--- config.mk ---
export PLATFORM = ihp-sg13g2
export DESIGN_NAME = mem_bus_arbiter
export DESIGN_NICKNAME = d
export VERILOG_FILES = /design/src/rtl/mem_bus_arbiter.sv
export SDC_FILE = /design/constraint.sdc
export NUM_CORES = 1
export LEC_CHECK = 0
export BUFFER_PORTS_ARGS = -buffer_cell sg13g2_buf_4
export CORE_MARGIN = 30
export CORE_UTILIZATION = 39
export CTS_CLUSTER_DIAMETER = 50
export DETAILED_ROUTE_END_ITERATION = 10
export GPL_ROUTABILITY_DRIVEN = 0
export PLACE_DENSITY = 0.56
export REMOVE_ABC_BUFFERS = 1
export SKIP_LAST_GASP = 1
export SLEW_MARGIN = 20
export SYNTH_ARGS = -nofsm -noshare
export SYNTH_HDL_FRONTEND = slang
export SYNTH_SLANG_ARGS = --single-unit
--- constraint.sdc ---
create_clock -name clk -period 1.5 [get_ports clk]
set_clock_uncertainty 0.1 [all_clocks]
set_input_delay 0.225 -clock clk [delete_from_list [all_inputs] [get_ports clk]]
set_output_delay 0.225 -clock clk [all_outputs]
set_load 0.01 [all_outputs]
--- src/rtl/mem_bus_arbiter.sv ---
// Round-robin arbiter sharing the single main-memory read port among N_CPU requesters.
// One grant at a time. The grant is released on completion, on requester abort, or on watchdog timeout.
module mem_bus_arbiter #(
  parameter int unsigned N_CPU   = 2,
  parameter int unsigned TIMEOUT = 64
) (
  input  logic                     clk,
  input  logic                     reset,
  input  logic [N_CPU-1:0]         req_CPU,
  input  logic                     read_mm_completed,
  output logic [N_CPU-1:0]         gnt_CPU,
  output logic [$clog2(N_CPU)-1:0] grant_id,
  output logic                     mm_start,
  output logic                     busy,
  output logic                     timeout_err
);

  localparam int unsigned ID_W    = $clog2(N_CPU);
  localparam int unsigned WD_W    = (TIMEOUT == 0) ? 1 : $clog2(TIMEOUT + 1);
  localparam logic [WD_W-1:0] WD_MAX  = WD_W'(TIMEOUT);
  localparam logic [WD_W-1:0] WD_LAST = WD_W'((TIMEOUT == 0) ? 0 : TIMEOUT - 1);
  localparam logic [ID_W-1:0] ID_LAST = ID_W'(N_CPU - 1);

  typedef enum logic [1:0] {ST_IDLE, ST_GRANT, ST_WAIT, ST_RELEASE} state_t;

  state_t          state;
  logic [ID_W-1:0] rr_ptr;
  logic [WD_W-1:0] wdog;
  logic            done_armed;
  logic            pick_valid;
  logic [ID_W-1:0] pick_id;
  logic [ID_W-1:0] cand;

  // First requester at or above rr_ptr, wrapping modulo N_CPU.
  always_comb begin
    pick_valid = 1'b0;
    pick_id    = '0;
    cand       = '0;
    for (int unsigned i = 0; i < N_CPU; i++) begin
      cand = ID_W'((32'(rr_ptr) + i) % N_CPU);
      if (!pick_valid && req_CPU[cand]) begin
        pick_valid = 1'b1;
        pick_id    = cand;
      end
    end
  end

  // Completion must be seen low at some point after the grant, so a level left over
  // from the previous transaction cannot complete the new one.
  always_ff @(posedge clk) begin
    if (!reset) begin
      state       <= ST_IDLE;
      gnt_CPU     <= '0;
      grant_id    <= '0;
      mm_start    <= 1'b0;
      busy        <= 1'b0;
      timeout_err <= 1'b0;
      rr_ptr      <= '0;
      wdog        <= '0;
      done_armed  <= 1'b0;
    end else begin
      mm_start    <= 1'b0;
      timeout_err <= 1'b0;
      case (state)
        ST_IDLE: begin
          if (pick_valid) begin
            gnt_CPU  <= N_CPU'(1) << pick_id;
            grant_id <= pick_id;
            mm_start <= 1'b1;
            busy     <= 1'b1;
            state    <= ST_GRANT;
          end
        end
        ST_GRANT: begin
          wdog       <= '0;
          done_armed <= ~read_mm_completed;
          state      <= ST_WAIT;
        end
        ST_WAIT: begin
          // The grant drops on the exit edge; RELEASE is the bus turnaround cycle.
          if (read_mm_completed && done_armed) begin
            gnt_CPU <= '0;
            busy    <= 1'b0;
            state   <= ST_RELEASE;
          end else if (!req_CPU[grant_id]) begin
            gnt_CPU <= '0;
            busy    <= 1'b0;
            state   <= ST_RELEASE;
          end else if (TIMEOUT != 0 && wdog == WD_LAST) begin
            gnt_CPU     <= '0;
            busy        <= 1'b0;
            timeout_err <= 1'b1;
            state       <= ST_RELEASE;
          end else begin
            if (wdog != WD_MAX) wdog <= wdog + WD_W'(1);
            if (!read_mm_completed) done_armed <= 1'b1;
          end
        end
        ST_RELEASE: begin
          gnt_CPU <= '0;
          busy    <= 1'b0;
          rr_ptr  <= (grant_id == ID_LAST) ? '0 : grant_id + ID_W'(1);
          state   <= ST_IDLE;
        end
        default: state <= ST_IDLE;
      endcase
    end
  end

  a_gnt_onehot: assert property (@(posedge clk) disable iff (!reset) $onehot0(gnt_CPU));
  a_mm_start_in_grant: assert property (@(posedge clk) disable iff (!reset) mm_start |-> state == ST_GRANT);

endmodule

==> metrics.txt, run 1 <==
Peak VDD IR=between 3 and 4 mV; Psw=roughly 0.00019 W; Post-Syn Instances=120; area occupied by multi-input gates=858 um^2; clock buffer count from CTS=5; maxcap violations=0; Setup CP Type=flop to flop; Least-Margin Pin Slew=0.161 ns; power density cells=approximately 460 nW/um^2; clock tree buffer depth=2; Hold Crit Class=input pin to flop; Die ar.=between 15000 and 20000 um^2; crit path max fanout=8; wire per inst=around 21 um; critical path startpoint=state[1]$_SDFFE_PN0P_; warning count from the yosys run=1; Slew Limit Fails=0; Fill cells=270; Antenna diodes=0; core footprint=around 4300 um^2; internal power=around 0.00076 W; CTS clk-pin slew, worst paths=0.06 ns; Initial DRC Count=32; Post-CTS Setup Bufs=0; endpoints failing setup=0; Overall Global Routing Usage=roughly 2.9%; root buf cell=buf_2; Switching Share=19.8%; average cell area after synthesis=between 10 and 15 um^2; hold path start=reset; Synth Register Bits=17; CP endpoint kind=flop; CTS tree=done; largest area contributor in the netlist=dfrbpq_1; pin count of the biggest net entering global routing=9; Taps Inserted=0; vias=~900; Fin. Hold Viols=0; PortBufs=10; initial antenna violation count=0; max-fanout violation count=0; first-pass GRT wire length=~5100 um; RSZ-0062 raised after global routing=false; Leak=144 nW; combinational share of power=12.4%; CP Launch Type=flop; status=completed; Achievable Freq=between 0.8 and 0.9 GHz; H-tree depth=2; latest clock arrival within the worst-skew pair=about 0.20 ns; antenna-violating nets left=0; Critical Path RT=1.48 ns; Reg power frac=69.0%; Post-Synthesis Cell Area=between 1500 and 2000 um^2; clock share of power=between 10% and 20%; post-synthesis sequential area ratio=between 40% and 50%; DRC Markers=0; cts-stage hold buffer count=0; reg-to-reg critical path startpoint=state[1]$_SDFFE_PN0P_; Worst EP arrival=between 1 and 1.5 ns; vias in the first global route=between 800 and 900; Vert. Die Dim=~130 um; HPWL after DPL=roughly 2600 um; area grow syn2layout=18.5%; top cell type's share of synthesized area=47.6%; standard-cell rows=17; Final Critical Period=about 1.2 ns; clock sink count=17; DR vias/cell=about 5.8; Distinct cells, synth=25; fin crit share=80.8%; slew margin rel.=between 90 and 100%; final-stage net count=158; Setup TNS=0 ns; layout cell share with drive strength beyond 1=~14%; DIE WIDTH=~130 um; Starting Density=between 40% and 50%; final wirelength=approximately 3300 um; 1st-pass router iterations=4; Congestion Overflow GR=0; register area=about 830 um^2; Synth area leaders=dfrbpq_1 (48%), a21oi_1 (9.9%), nor2_1 (7.1%); top-level I/O count=11; hold slack=between 0.1 and 0.15 ns; Post-CTS Resized=0
[worst max-delay path, cell delays in order, from the launching register on]
cell and delay [ns]:
dfrbpq_1 0.27, nor2b_2 0.23, nand3_1 0.18, o21ai_1 0.17, a21oi_1 0.09, nor2_1 0.06
[final cells by class]
class | instances | area share (%)
Clock buffer | 5 | 2.19
Tie cell | 17 | 5.95
Clock inverter | 3 | 0.788
Timing Repair Buffer | 11 | 7.36
Multi-Input combinational cell | 93 | 41.4
Sequential cell | 17 | 40.2
Inverter | 8 | 2.10
[flip-flops by register name, indices dropped and copies added (netlist names)]
| register | count |
|---|---|
| done_armed | 1 |
| rr_ptr | 1 |
| wdog | 7 |
| state | 2 |
| gnt_CPU | 2 |
| busy | 1 |
| grant_id | 1 |
| mm_start | 1 |
| timeout_err | 1 |
[metrics by stage]
stage / setup WS, ns / power, W / instances / instance area, um^2 / utilization, %
after floorplan: 0.486 / 0.000735 / 135 / 1860 / -
after global placement: 0.325 / 0.000783 / 146 / 2010 / 46.9
after detailed placement: 0.314 / 0.000783 / 146 / 2010 / 46.9
after CTS: 0.298 / 0.000957 / 154 / 2070 / 48.3
after global routing: 0.192 / 0.000991 / 154 / 2070 / 48.3
final: 0.289 / 0.000949 / 154 / 2070 / 48.3
[metal layers]
layer / track usage, % / vias up / wire length (um) / share of wire [%]
Metal3: 4.97 / 22 / 1490 / 46
Metal5: 0 / - / 0 / 0
Metal4: 0 / 0 / 66 / 2.0
Metal2: 6.99 / 387 / 1710 / 52
Metal1: - / 477 / - / -
[synthesized netlist by cell type, drive strengths merged]
cell type and count:
dfrbpq 17, and2 3, buf 1, nand3 5
tiehi 1, o21ai 11, nor2 18, a22oi 1
and3 2, mux2 1, nand2b 2, nand4 2
a21oi 20, nand2 9, nor4 1, nand3b 3
nor2b 5, nor3 8, a21o 2, inv 8
[cell families after synthesis]
kind of cell	synth area share, %
AOI/OAI and AO/OA	18.5
buffers and inverters	2.90
and+or+nand+nor	29.6
muxes	1.04
other	0.415
DFF	47.6
[placed cells by master (no fill, tap or decap), types with 5 or more instances in the layout]
master,n
a21oi_1,19
buf_2,5
buf_4,10
dfrbpq_1,17
inv_1,11
nand2_1,8
nand3_1,5
nor2_1,17
nor3_1,8
o21ai_1,11
tiehi,17
[power groups by stage]
stage	clock network, W	registers, W	logic, W
2_1_floorplan	0	0.000663	0.0000718
3_3_place_gp	0	0.000665	0.000118
3_5_place_dp	0	0.000665	0.000118
4_1_cts	0.000184	0.000654	0.000118
5_1_grt	0.000202	0.000656	0.000132
6_report	0.000177	0.000655	0.000117
[final timing paths]
check	slack, ns	depth (start not counted)	to
worst max-delay path	0.29	5	gnt_CPU[1]$_SDFFE_PN0P_
worst min-delay path	0.10	2	mm_start$_SDFF_PN0_
worst max register to register	0.29	5	gnt_CPU[1]$_SDFFE_PN0P_
worst min register to register	0.22	2	gnt_CPU[0]$_SDFFE_PN0P_
Power figures use the tool's default switching activity.
==> run 2: changes to the inputs <==
--- a/config.mk
+++ b/config.mk
@@ -5,6 +5,7 @@
 export SDC_FILE = /design/constraint.sdc
 export NUM_CORES = 1
 export LEC_CHECK = 0
+export ABC_AREA = 1
 export BUFFER_PORTS_ARGS = -buffer_cell sg13g2_buf_4
 export CORE_MARGIN = 30
 export CORE_UTILIZATION = 39
==> constraint.sdc (replaced) <==
create_clock -name clk -period 1.2 [get_ports clk]
set_clock_uncertainty 0.1 [all_clocks]
set_input_delay 0.18 -clock clk [delete_from_list [all_inputs] [get_ports clk]]
set_output_delay 0.18 -clock clk [all_outputs]
set_load 0.01 [all_outputs]
==> run 2 against run 1 <==
  * The flow now finishes with violations (negative setup slack)
  * Utilization up 3.0 points
  * Non-clock buffer count up 14
  * Hold slack worse by 0.064 ns
  * Register-to-register slack worse by 0.32 ns
  * Critical path depth up 4
  * Synthesized cell count up 0.83%
  * Clock power up 29%
  * Sequential share of layout area down 1.2 points
  * Area after synthesis down 3.4%
  * Via count up 0.68%
  * Maximum frequency down 1.8%
  * Critical path type unchanged
  * Largest cell class is now flip-flops and latches
==> metrics.txt, run 2 <==
setup slack after layout=-0.0334 ns; warning count from the yosys run=1; Post-Layout Cell Count=169; Synth area leaders=dfrbpq_1 (49%), nor2_1 (8.2%), nand2_1 (7.7%); Taps Inserted=0; Slew Limit Fails=0; area grow syn2layout=27.4%; HPWL after DPL=approximately 2400 um; power density cells=603 nW/um^2; CTS tree=done; Setup TNS=-0.110 ns; Synth Register Bits=17; register with the most flip-flops=wdog; standard-cell rows=17; latest clock arrival within the worst-skew pair=about 0.2 ns; cts-stage hold buffer count=0; max FFs per register=7; final-stage net count=between 150 and 200; wire per inst=around 19 um; Placed Instances=roughly 160; top cell type's share of synthesized area=49.3%; maxcap violations=0; H-tree depth=2; CP endpoint kind=flop; most frequent cells in the layout=nand2_1 (17), tiehi (17), nor2_1 (16); crit path max fanout=6; Metal3 wire length=around 1300 um; DRC Markers=0; DIE WIDTH=around 130 um; cell with the most instances after synthesis=nor2_1; Worst EP arrival=between 1 and 1.5 ns; largest area contributor in the netlist=dfrbpq_1; first-pass GRT wire length=5130 um; vias in the first global route=approximately 890; vias=between 800 and 900; clock buffer count from CTS=5; CTS clk-pin slew, worst paths=0.07 ns; Post-Synthesis Cell Area=around 1700 um^2; Leak=about 130 nW; Congestion Overflow GR=0; Initial DRC Count=84; PortBufs=10; pre-CTS setup slack=-0.0295 ns; Critical Path RT=around 1.2 ns; failing checks=negative setup slack; Metal4 wire len=roughly 150 um; Antenna diodes=0; Final Critical Period=about 1.2 ns; root buf cell=buf_2; top-level I/O count=11; Post-Syn Instances=121; Overall Global Routing Usage=2.93%; layout cell share with drive strength beyond 1=20.1%; pin count of the biggest net entering global routing=9; Least-Margin Pin Slew=0.247 ns; endpoints failing setup=7; Achievable Freq=between 0.8 and 0.9 GHz; average cell area after synthesis=around 14 um^2; initial antenna violation count=0; clock sink count=17; CP Launch Type=flop; Setup CP Type=flop to flop; final wirelength=approximately 3200 um; post-synthesis sequential area ratio=49.3%; clock tree buffer depth=2; max-fanout violation count=0; Fin. Hold Viols=0; Main synth FF type=dfrbpq_1; Vert. Die Dim=approximately 130 um; Distinct cells, synth=18; core footprint=4190 um^2; fin crit share=103%; most frequent cells after synthesis=nor2_1 (19), nand2_1 (18), dfrbpq_1 (17); WL Metal2=roughly 1800 um; antenna-violating nets left=0; Die ar.=around 16000 um^2; biggest registers after layout=wdog x7, gnt_CPU x2, state x2; slew margin rel.=between 90% and 100%; Hold Crit Class=input pin to flop; Starting Density=between 40 and 50%; RSZ-0062 raised after global routing=true; DR vias/cell=5.28; Peak VDD IR=approximately 7 mV; 1st-pass router iterations=4; hold slack=around 0.037 ns; status=finished with violations
run 2: changes by cell type after synthesis, moves of 3 or more:
cell,change
nand2_1,+10
a21oi_1,-7
o21ai_1,-6
nand2_2,+5
nand3_1,+7
nor2b_1,-3
inv_1,+4
run 2: worst paths after layout:
kind | start | to | slack [ns] | cells after the start
worst min register to register | rr_ptr$_SDFFE_PN0P_ | rr_ptr$_SDFFE_PN0P_ | 0.21 | 2
worst min-delay path | reset | wdog[6]$_SDFFE_PN0P_ | 0.04 | 3
worst max register to register | wdog[0]$_SDFFE_PN0P_ | wdog[3]$_SDFFE_PN0P_ | -0.03 | 9
worst max-delay path | wdog[0]$_SDFFE_PN0P_ | wdog[3]$_SDFFE_PN0P_ | -0.03 | 9
run 2: worst max-delay path: stages, from the launching register on:
cell and delay, ns:
dfrbpq_2 0.21, nand2_2 0.07, nor3_2 0.10, nand4_1 0.13, buf_4 0.12, nand2_2 0.03, nand2_2 0.10, nand2_2 0.11
nand2_1 0.07, a21oi_1 0.07
run 2: per-stage QoR:
stage / instance area [um^2] / total power [W] / util, %
3_3_place_gp: 2020 / 0.00106 / 48.1
6_report: 2150 / 0.00130 / 51.3
3_5_place_dp: 2020 / 0.00106 / 48.1
4_1_cts: 2090 / 0.00129 / 49.9
5_1_grt: 2150 / 0.00136 / 51.3
2_1_floorplan: 1800 / 0.000985 / -
run 2: report_power, final:
part / internal, W / switching (W)
Clock: 0.0000905 / 0.000139
Combinational: 0.0000867 / 0.000130
Sequential: 0.000831 / 0.0000213
Total: 0.00101 / 0.000290
run 2: timing repair:
| action | CTS | global route |
|---|---|---|
| setup buffers | 1 | 5 |
| pin swaps | 0 | 4 |
| setup endpoints to repair | 10 | 11 |
| cloned | 0 | 0 |
| resized for setup | 0 | 10 |
run 2: logic make-up (layout without fill, tap and decap cells):
logic type	count (synthesis)	after routing	share of synthesized area (%)
buffers and inverters	15	47	5.16
and+or+nand+nor	71	71	36.0
AOI/OAI and AO/OA	17	17	9.13
other	1	17	0.430
DFF	17	17	49.3
run 2: final cells by class:
| cell class | instances | area (um^2) |
|---|---|---|
| inverter | 14 | 83.5 |
| sequential | 17 | 840 |
| clock inverter | 3 | 16.3 |
| fill | 276 | 2040 |
| multi-input combinational | 88 | 782 |
| timing repair buffer | 25 | 261 |
| clock buffer | 5 | 45.4 |
| tie | 17 | 123 |
run 2: metal layers:
metal	part of all wire, %	track usage (%)	vias up
Metal2	55	7.77	378
Metal1	-	-	487
Metal4	4.7	0	0
Metal3	40	4.37	27
Metal5	0	0	-
==> run 3: changes to the inputs <==
--- a/config.mk
+++ b/config.mk
@@ -5,13 +5,13 @@
 export SDC_FILE = /design/constraint.sdc
 export NUM_CORES = 1
 export LEC_CHECK = 0
-export ABC_AREA = 1
 export BUFFER_PORTS_ARGS = -buffer_cell sg13g2_buf_4
 export CORE_MARGIN = 30
 export CORE_UTILIZATION = 39
 export CTS_CLUSTER_DIAMETER = 50
 export DETAILED_ROUTE_END_ITERATION = 10
 export GPL_ROUTABILITY_DRIVEN = 0
+export GPL_TIMING_DRIVEN = 0
 export PLACE_DENSITY = 0.56
 export REMOVE_ABC_BUFFERS = 1
 export SKIP_LAST_GASP = 1
==> run 3 against run 2 <==
  * The flow now finishes without violations
  * Hold slack better by 0.016 ns
  * Flip-flop and latch count unchanged
  * Global-route usage about the same
  * Via count down 1.0%
  * Wire length down 1.8%
  * Highest routed layer unchanged
==> metrics.txt, run 3 (same netlist as run 1, synthesis figures left out) <==
Metal3 wire length=between 1000 and 1500 um; Hold Crit Class=input pin to flop; endpoints failing setup=0; Overall Global Routing Usage=2.89%; Final Critical Period=around 1.1 ns; Antenna diodes=0; hold slack=around 0.052 ns; Die ar.=16100 um^2; Worst EP arrival=1.08 ns; Switching Share=between 10% and 20%; pre-CTS setup slack=-0.00265 ns; wire per inst=slightly above 20 um; 1st-pass router iterations=4; Leak=between 100 and 150 nW; status=completed; crit path max fanout=7; clock tree buffer depth=2; register with the most flip-flops=wdog; vias=883; area grow syn2layout=19.8%; vias in the first global route=around 910; latest clock arrival within the worst-skew pair=approximately 0.20 ns; Peak VDD IR=5.77 mV; RSZ-0062 raised after global routing=true; CTS tree=done; Post-Layout Cell Count=roughly 160; root buf cell=buf_2; Psw=0.000238 W; WL Metal2=~1600 um; setup slack after layout=about 0.083 ns; DR vias/cell=~5.7; DRC Markers=0; Least-Margin Pin Slew=around 0.18 ns; Placed Instances=about 150; slew margin rel.=92.9%; standard-cell rows=17; Fin. Hold Viols=0; Starting Density=40.8%; Slew Limit Fails=0; CP max-delay cell=dfrbpq_1; top-level I/O count=11; crit path cell chain=nand4_1 > nor2_2 > nor2_1 > a21o_1 > a21oi_1; Achievable Freq=roughly 0.9 GHz; power density cells=around 570 nW/um^2; biggest registers after layout=wdog x7, gnt_CPU x2, state x2; Metal4 wire len=60 um; area of placed instances=slightly above 2000 um^2; combinational share of power=around 12%; Taps Inserted=0; clock buffer count from CTS=5; PortBufs=10; H-tree depth=2; CTS clk-pin slew, worst paths=~0.050 ns; max-fanout violation count=0; Initial DRC Count=38; core footprint=4290 um^2; final wirelength=between 3000 and 4000 um; pin count of the biggest net entering global routing=9; final-stage net count=160; CP Launch Type=flop; layout cell share with drive strength beyond 1=~16%; most frequent cells in the layout=a21oi_1 (19), tiehi (17), nor2_1 (16); DIE WIDTH=127 um; fin crit share=93.0%; first-pass GRT wire length=around 5000 um; max incr delay on CP=approximately 0.25 ns; Fill cells=around 260; maxcap violations=0; HPWL after DPL=about 2500 um; commonest non-fill, non-tap cell in the layout=a21oi_1; Design Area, Final=approximately 2100 um^2; internal power=0.000954 W; Setup CP Type=flop to flop; clock sink count=17; antenna-violating nets left=0; Congestion Overflow GR=0; max FFs per register=7; Setup TNS=0 ns; Critical Path RT=1.17 ns; CP endpoint kind=flop; clock share of power=around a fifth; Vert. Die Dim=~130 um; Reg power frac=a little under 70%; initial antenna violation count=0
-- run 3: changes by cell type in the layout (fill, tap and decap cells not counted), moves of 3 or more --
| cell | delta |
|---|---|
| nand3_1 | -7 |
| buf_1 | -11 |
| nand2_2 | -6 |
| nand2_1 | -9 |
| nor2b_1 | +3 |
| a21oi_1 | +8 |
| inv_1 | -4 |
| o21ai_1 | +6 |
-- run 3: layout make-up --
type / instances / area, um^2 / share of cell area [%]
Clock buffer: 5 / 45.4 / 2.16
Clock inverter: 3 / 16.3 / 0.779
Inverter: 8 / 43.5 / 2.08
Multi-Input combinational cell: 93 / 862 / 41.1
Sequential cell: 17 / 838 / 40.0
Tie cell: 17 / 123 / 5.89
Timing Repair Buffer: 13 / 167 / 7.97
-- run 3: routing by layer --
metal   vias up  part of all wire [%]  GRT usage (%)
Metal1      482                     -              -
Metal2      383                    52           6.87
Metal3       18                    46           4.90
Metal4        0                   1.9              0
Metal5        -                     0              0
-- run 3: repair_timing --
action,CTS,global route
hold endpoints to repair,0,0
hold buffers,0,0
resized for setup,0,4
setup buffers,1,0
setup endpoints to repair,2,7
pin swaps,0,3
-- run 3: path summary, 6_finish.rpt --
kind	depth (start not counted)	from	slack, ns	endpoint
worst min register to register	2	gnt_CPU[0]$_SDFFE_PN0P_	0.22	gnt_CPU[0]$_SDFFE_PN0P_
worst max-delay path	5	wdog[1]$_SDFFE_PN0P_	0.08	wdog[1]$_SDFFE_PN0P_
worst max register to register	5	wdog[1]$_SDFFE_PN0P_	0.08	wdog[1]$_SDFFE_PN0P_
worst min-delay path	2	reset	0.05	mm_start$_SDFF_PN0_
-- run 3: worst max-delay path, delay by kind of cell, from the launching register on --
kind	cells	cell delay, ns
flip-flops	1	0.25
AO/OA/AOI/OAI	2	0.20
AND/OR/NAND/NOR	3	0.44
-- run 3: through the flow --
step | util, % | power, W
2_1_floorplan | - | 0.000919
6_report | 48.9 | 0.00119
3_5_place_dp | 47.1 | 0.000978
5_1_grt | 48.9 | 0.00125
3_3_place_gp | 46.7 | 0.000976
4_1_cts | 48.7 | 0.00120
-- run 3: power by group through the flow --
stage	Sequential, W	Clock [W]	Combinational (W)
after CTS	0.000818	0.000232	0.000149
after global placement	0.000831	0	0.000146
after floorplan	0.000829	0	0.0000897
final	0.000820	0.000224	0.000148
after detailed placement	0.000831	0	0.000147
after global routing	0.000821	0.000258	0.000166
